`config.mk`:
```
export PLATFORM = ihp-sg13g2
export DESIGN_NAME = matmul_result_drain
export DESIGN_NICKNAME = d
export VERILOG_FILES = /design/src/rtl/matmul_result_drain.sv
export SDC_FILE = /design/constraint.sdc
export NUM_CORES = 2
export LEC_CHECK = 0
export ABC_AREA = 1
export BUFFER_PORTS_ARGS = -buffer_cell sg13g2_buf_2
export CELL_PAD_IN_SITES_DETAIL_PLACEMENT = 1
export CELL_PAD_IN_SITES_GLOBAL_PLACEMENT = 2
export CORE_MARGIN = 22
export CORE_UTILIZATION = 38
export DETAILED_ROUTE_END_ITERATION = 10
export PLACE_DENSITY_LB_ADDON = 0.1
export SLEW_MARGIN = 10
export SYNTH_ARGS = -nofsm -noshare
export SYNTH_HDL_FRONTEND = slang
export SYNTH_SLANG_ARGS = --single-unit
```
`constraint.sdc`:
```
create_clock -name clk -period 2.2 [get_ports clk]
set_input_delay 0.33 -clock clk [delete_from_list [all_inputs] [get_ports clk]]
set_output_delay 0.33 -clock clk [all_outputs]
set_load 0.1 [all_outputs]
```
`src/rtl/matmul_result_drain.sv`:
```
// matmul_result_drain
//
// Sits behind the 8x8 systolic matmul unit. Captures a burst of result rows
// (one per cycle while c_data_available is high) into a local row buffer,
// then drains the buffered rows one per handshake onto the vector
// register-file writeback port. Row i goes to register in_dst + i (wrapping),
// rows whose row-mask bit is clear are skipped at no cycle cost, and a new
// burst may begin on the same cycle as the final writeback of the previous one.
//
// Ports
//   clk, reset        rising-edge clock, synchronous active-high reset
//   c_data_available  a result row is present on c_data
//   c_data            result row, lane 0 in the least significant element
//   in_dst            base destination register (sampled with the first row)
//   in_lane_mask      lane write mask (sampled with the first row)
//   in_row_mask       per-row write enable (sampled with the first row)
//   wb_valid/wb_ready writeback handshake
//   wb_data           row being written
//   wb_dst            destination register id
//   wb_mask           lane mask for the write
//   busy              capturing or draining
//   done              one-cycle pulse after the last writeback of a burst
//   overflow_err      sticky: a row arrived that could not be accepted
module matmul_result_drain #(
   parameter int MAT_MUL_SIZE      = 8,
   parameter int LOG2_MAT_MUL_SIZE = 3,
   parameter int DWIDTH            = 32,
   parameter int REGIDWIDTH        = 8
) (
   input  logic                           clk,
   input  logic                           reset,
   input  logic                           c_data_available,
   input  logic [MAT_MUL_SIZE*DWIDTH-1:0] c_data,
   input  logic [REGIDWIDTH-1:0]          in_dst,
   input  logic [MAT_MUL_SIZE-1:0]        in_lane_mask,
   input  logic [MAT_MUL_SIZE-1:0]        in_row_mask,
   output logic                           wb_valid,
   input  logic                           wb_ready,
   output logic [MAT_MUL_SIZE*DWIDTH-1:0] wb_data,
   output logic [REGIDWIDTH-1:0]          wb_dst,
   output logic [MAT_MUL_SIZE-1:0]        wb_mask,
   output logic                           busy,
   output logic                           done,
   output logic                           overflow_err
);

   localparam int CW = LOG2_MAT_MUL_SIZE + 1;
   localparam int RW = MAT_MUL_SIZE * DWIDTH;
   localparam logic [CW-1:0] FULL = CW'(MAT_MUL_SIZE);

   typedef enum logic [1:0] {
      S_IDLE,
      S_CAPTURE,
      S_DRAIN
   } state_t;

   state_t                        state, state_d;
   logic [CW-1:0]                 cnt, cnt_d, cnt_after;
   logic [CW-1:0]                 rp, rp_d, nxt;
   logic                          wb_valid_d, done_d, ovf_set;
   logic                          wr_en, latch, load, bypass;
   logic [LOG2_MAT_MUL_SIZE-1:0]  wr_idx, sel;

   logic [RW-1:0]                 row_buf [MAT_MUL_SIZE];
   logic [REGIDWIDTH-1:0]         base_q;
   logic [MAT_MUL_SIZE-1:0]       lane_mask_q;
   logic [MAT_MUL_SIZE-1:0]       row_mask_q;

   // Lowest index in [start, limit) whose mask bit is set; FULL when none.
   function automatic logic [CW-1:0] next_row(input logic [MAT_MUL_SIZE-1:0] mask,
                                              input logic [CW-1:0]           start,
                                              input logic [CW-1:0]           limit);
      logic [CW-1:0] res;
      res = FULL;
      for (int i = MAT_MUL_SIZE - 1; i >= 0; i--) begin
         if (mask[i] && (CW'(i) >= start) && (CW'(i) < limit)) res = CW'(i);
      end
      return res;
   endfunction

   assign busy = (state != S_IDLE);

   // Next-state and datapath control
   always_comb begin
      state_d    = state;
      cnt_d      = cnt;
      cnt_after  = cnt;
      rp_d       = rp;
      nxt        = FULL;
      wb_valid_d = wb_valid;
      done_d     = 1'b0;
      ovf_set    = 1'b0;
      wr_en      = 1'b0;
      wr_idx     = cnt[LOG2_MAT_MUL_SIZE-1:0];
      latch      = 1'b0;
      load       = 1'b0;
      sel        = rp[LOG2_MAT_MUL_SIZE-1:0];
      bypass     = 1'b0;

      case (state)
         S_IDLE: begin
            if (c_data_available) begin
               wr_en   = 1'b1;
               wr_idx  = '0;
               latch   = 1'b1;
               cnt_d   = CW'(1);
               state_d = S_CAPTURE;
            end
         end

         S_CAPTURE: begin
            if (c_data_available) begin
               if (cnt < FULL) wr_en = 1'b1;
               else            ovf_set = 1'b1;
            end
            cnt_after = cnt + CW'(wr_en);
            cnt_d     = cnt_after;
            if (!c_data_available || (cnt_after == FULL)) begin
               nxt = next_row(row_mask_q, '0, cnt_after);
               if (nxt < FULL) begin
                  state_d    = S_DRAIN;
                  rp_d       = nxt;
                  load       = 1'b1;
                  sel        = nxt[LOG2_MAT_MUL_SIZE-1:0];
                  // The first row to drain may be the one arriving this cycle;
                  // it is not in the buffer yet, so take it straight from c_data.
                  bypass     = wr_en && (nxt == cnt);
                  wb_valid_d = 1'b1;
               end else begin
                  state_d = S_IDLE;
                  done_d  = 1'b1;
               end
            end
         end

         S_DRAIN: begin
            if (wb_ready) begin
               nxt = next_row(row_mask_q, rp + CW'(1), cnt);
               if (nxt < FULL) begin
                  rp_d    = nxt;
                  load    = 1'b1;
                  sel     = nxt[LOG2_MAT_MUL_SIZE-1:0];
                  ovf_set = c_data_available;
               end else begin
                  wb_valid_d = 1'b0;
                  done_d     = 1'b1;
                  // Final handshake: a row arriving now opens the next burst.
                  if (c_data_available) begin
                     wr_en   = 1'b1;
                     wr_idx  = '0;
                     latch   = 1'b1;
                     cnt_d   = CW'(1);
                     state_d = S_CAPTURE;
                  end else begin
                     state_d = S_IDLE;
                  end
               end
            end else begin
               ovf_set = c_data_available;
            end
         end

         default: state_d = S_IDLE;
      endcase
   end

   // Control and output registers
   always_ff @(posedge clk) begin
      if (reset) begin
         state        <= S_IDLE;
         cnt          <= '0;
         rp           <= '0;
         wb_valid     <= 1'b0;
         done         <= 1'b0;
         overflow_err <= 1'b0;
         wb_data      <= '0;
         wb_dst       <= '0;
         wb_mask      <= '0;
      end else begin
         state    <= state_d;
         cnt      <= cnt_d;
         rp       <= rp_d;
         wb_valid <= wb_valid_d;
         done     <= done_d;
         if (ovf_set) overflow_err <= 1'b1;
         if (load) begin
            wb_data <= bypass ? c_data : row_buf[sel];
            wb_dst  <= base_q + REGIDWIDTH'(sel);
            wb_mask <= lane_mask_q;
         end
      end
   end

   // Row storage and per-burst attributes (data only, no reset needed)
   always_ff @(posedge clk) begin
      if (wr_en) row_buf[wr_idx] <= c_data;
      if (latch) begin
         base_q      <= in_dst;
         lane_mask_q <= in_lane_mask;
         row_mask_q  <= in_row_mask;
      end
   end

endmodule

```
==> metrics.md <==
| Metric | Value |
|---|---|
| Port Buf Inserts | 559 |
| Combinational share of power | 13.3% |
| Core area | 0.539 mm2 |
| Clock Path Buffers | 4 |
| First DRT Iteration DRCs | around 3,900 |
| Root buffer cell | buf_16 |
| Switching pwr | 0.0251 W |
| Yosys reg bits | 2,357 |
| R2r startpoint | cnt[3] |
| Clock Skew | 0.0160 ns |
| Layout area overhead | 33.6% |
| Reg area | 0.115 mm2 |
| CP max FO | 8 |
| Share of layout cells above drive strength 1 | 17.6% |
| CTS tree | built |
| Worst hold path type | in2reg |
| Synth unique cells | 32 |
| DRT antenna net count | 0 |
| Max-cap viol count | 0 |
| Die height | 780 um |
| Most frequent cells in the layout | o21ai_1 (2,829), tiehi (2,357), dfrbpq_1 (2,353) |
| Std-Cell Rows | 194 |
| TritonRoute pass-1 iters | 5 |
| Final worst-path setup slack | -0.496 ns |
| RSZ-0062 raised after global routing | yes |
| CP startpoint kind | flip-flop |
| Worst Tran Pin Value | 0.444 ns |
| Most common cell after layout, fill and taps aside | o21ai_1 |
| Slowest-stage cell, CP | dfrbpq_2 |
| Fmax | between 300 and 400 MHz |
| Int Power | 0.0989 W |
| Antenna diodes | 0 |
| Power Density | 451 mW/mm2 |
| Worst-Skew Late Latency | 0.50 ns |
| Worst Hold Launch | c_data[111] |
| Most frequent CP cell | nand2_2 |
| HPWL Detailed | 404 mm |
| Max-fanout violation count | 4 |
| Final hold violations | 0 |
| Final worst path period share | 123% |
| Register area share after synthesis | a little under three fifths |
| Mapped Cells | between 10,000 and 15,000 |
| Final min period | between 2 and 3 ns |
| Pre-CTS setup slack | -1.25 ns |
| Mapped cell area | 0.206 mm2 |
| Critical Path AT | around 3.1 ns |
| Reg2Reg Setup Slack | -0.50 ns |
| Status | finished, violations left |
| Total gr overflow | 0 |
| Max-slew violation count | 0 |
| Io pins | 560 |
| Gr usage total | 10.7% |
| CP peak stage delay | 0.19 ns |
| Tapcell count | 0 |
| Finish-stage setup viols | 2,285 |
| Yosys warning total | 1 |
| Hold EP | wb_data[111] |
| Switch share | 20.2% |
| Routed vias | 95,400 |
| TritonCTS Buffers | roughly 360 |
| Top FF cell, synth | dfrbpq_1 |
| # clock sinks | roughly 2,400 |
| Static leakage | 17,100 nW |
| Vias in the first global route | 103,000 |
| Nets | 17,100 |
| Buffer and inverter count on the worst path | 12 |
| Total Wirelength | between 500 and 600 mm |
| FF-to-FF path depth | 27 |
| Slew margin rel. | 82.3% |
| Die X | 780 um |
| Reg2Reg Capture Point | wb_data[171] |
| Setup crit end kind | flip-flop |
| Max IR drop VDD | 21.1 mV |
| Fin util | about half |
| Initial Util | 38.1% |
| Post-synthesis area per instance | 17.2 um2 |
| Clock-pin slew on the worst setup and hold paths | 0.03 ns |
| Htree depth | 6 |
| Largest net degree at the start of global routing | 17 |
| Routability cong. | just over 0.5 |
| Number of remaining DRC errors | 0 |
| DR WL/cell | 31.4 um |
| CP top delay family | buffers and inverters |
| Register share of total power | 54.9% |
| Worst Hold Depth | 3 |
| Layout fillers | 35,000 |
| Failing checks | fanout limit, setup timing |
| Die ar. | 0.608 mm2 |
| Multi-input logic area | between 0.07 and 0.08 mm2 |
| First-pass GRT wire length | 780 mm |
| Antenna violations before repair | 5 |
| CP required | 2.58 ns |
| CP Depth | 27 |
| Power share of the clock group | 31.8% |
| Critical path class | reg2reg |
| Vias/cell | 5.67 |
[what timing repair did]
item,4_1_cts,5_1_grt
resized for setup,277,738
hold buffers,280,0
endpoints found under the hold margin,524,0
pin swaps,92,261
setup buffers,77,96
endpoints found under the setup margin,2331,2342
gates cloned,0,0
[logic make-up after synthesis]
logic type,after synthesis,share of synthesized area (%)
XOR/XNOR,10,0.0706
AND/OR/NAND/NOR,3570,13.1
multiplexers,427,3.77
flip-flops,2357,56.1
buffers and inverters,1380,7.85
AO/OA/AOI/OAI,4243,19.1
other,1,0.00353
[sequential cells by signal, indices dropped and copies added (netlist names)]
signal        count
base_q            8
cnt               4
done              1
lane_mask_q       8
overflow_err      1
row_buf        2048
row_mask_q        8
rp                4
state             2
wb_data         256
wb_dst            8
wb_mask           8
wb_valid          1
[worst reg2reg max path, stage by stage (launching register included)]
cell and delay, ns:
dfrbpq_2 0.19, buf_4 0.08, buf_8 0.08, nor2_2 0.11
inv_2 0.07, nor2_2 0.12, buf_1 0.10, a21o_1 0.12
nand2_2 0.07, nor2b_2 0.07, nand3_1 0.11, buf_2 0.12
nand2_2 0.06, nand2_2 0.06, nand2_2 0.05, buf_8 0.09
buf_16 0.09, buf_16 0.11, buf_2 0.08, buf_8 0.09
buf_16 0.08, buf_1 0.06, nand2_1 0.06, a21oi_2 0.08
a21oi_2 0.05, a21oi_2 0.07, o21ai_1 0.17, a21oi_1 0.12
[metrics by stage]
| step | hold WS, ns | total power, W | TNS, ns | area, um2 | instances |
|---|---|---|---|---|---|
| after floorplan | 0.265 | 0.0776 | -18.31 | 223000 | 14300 |
| after global placement | 0.274 | 0.0827 | -692.47 | 243000 | 16000 |
| after detailed placement | 0.277 | 0.0832 | -802.41 | 243000 | 16000 |
| after CTS | 0.0642 | 0.123 | -330.07 | 269000 | 16700 |
| after global routing | 0.0228 | 0.128 | -943.37 | 275000 | 16800 |
| final | 0.169 | 0.124 | -404.62 | 275000 | 16800 |
[worst max path at each step]
stage                                start      endpoint  slack (ns)
final                               cnt[3]  wb_data[171]       -0.50
after global routing                cnt[3]   wb_data[28]       -0.73
after CTS                           cnt[3]   wb_data[95]       -0.38
after detailed placement  c_data_available  wb_data[229]       -1.25
after global placement    c_data_available    wb_data[9]       -0.84
after floorplan           c_data_available  wb_data[100]       -0.11
[cell usage after synthesis, types with 4 or more instances]
library cell	instances	area, um2
inv_4	5	54.4
inv_2	4	29.0
nand3_1	45	408
mux2_1	427	7750
nand2_2	21	229
a22oi_1	27	293
buf_2	322	2920
o21ai_1	2829	25700
buf_8	186	4390
nor2_1	669	4860
nor3_1	281	2550
nor2_2	11	120
nand2b_1	152	1380
nor2b_1	11	99.8
buf_1	125	907
xor2_1	4	58.1
a21oi_1	1201	10900
buf_16	10	454
nand2_1	2373	17200
xnor2_1	6	87.1
buf_4	379	5500
inv_1	349	1900
dfrbpq_1	2357	115000
a21o_1	185	2350
[routing by layer]
metal | routed length (um) | up-vias | track usage (%)
Metal5 | 25 | - | 0
Metal4 | 8060 | 7 | 0.141
Metal3 | 232000 | 933 | 17.5
Metal2 | 288000 | 44600 | 26.0
Metal1 | - | 49800 | -
[area by class of cell]
| type | count | share of cell area [%] |
|---|---|---|
| multi-input cells | 8250 | 27.9 |
| clock buffers | 390 | 6.43 |
| tie cells | 2357 | 6.22 |
| repair buffers | 3109 | 16.7 |
| inverters | 358 | 0.735 |
| flip-flops and latches | 2357 | 42.0 |
[power by group through the flow]
stage          Clock [W]  Sequential (W)  Combinational, W
5_1_grt           0.0414          0.0684            0.0182
4_1_cts           0.0398          0.0680            0.0155
6_report          0.0395          0.0680            0.0165
3_3_place_gp           0          0.0683            0.0144
3_5_place_dp           0          0.0685            0.0147
2_1_floorplan          0          0.0688           0.00874
(Power assumes the default switching activity.)
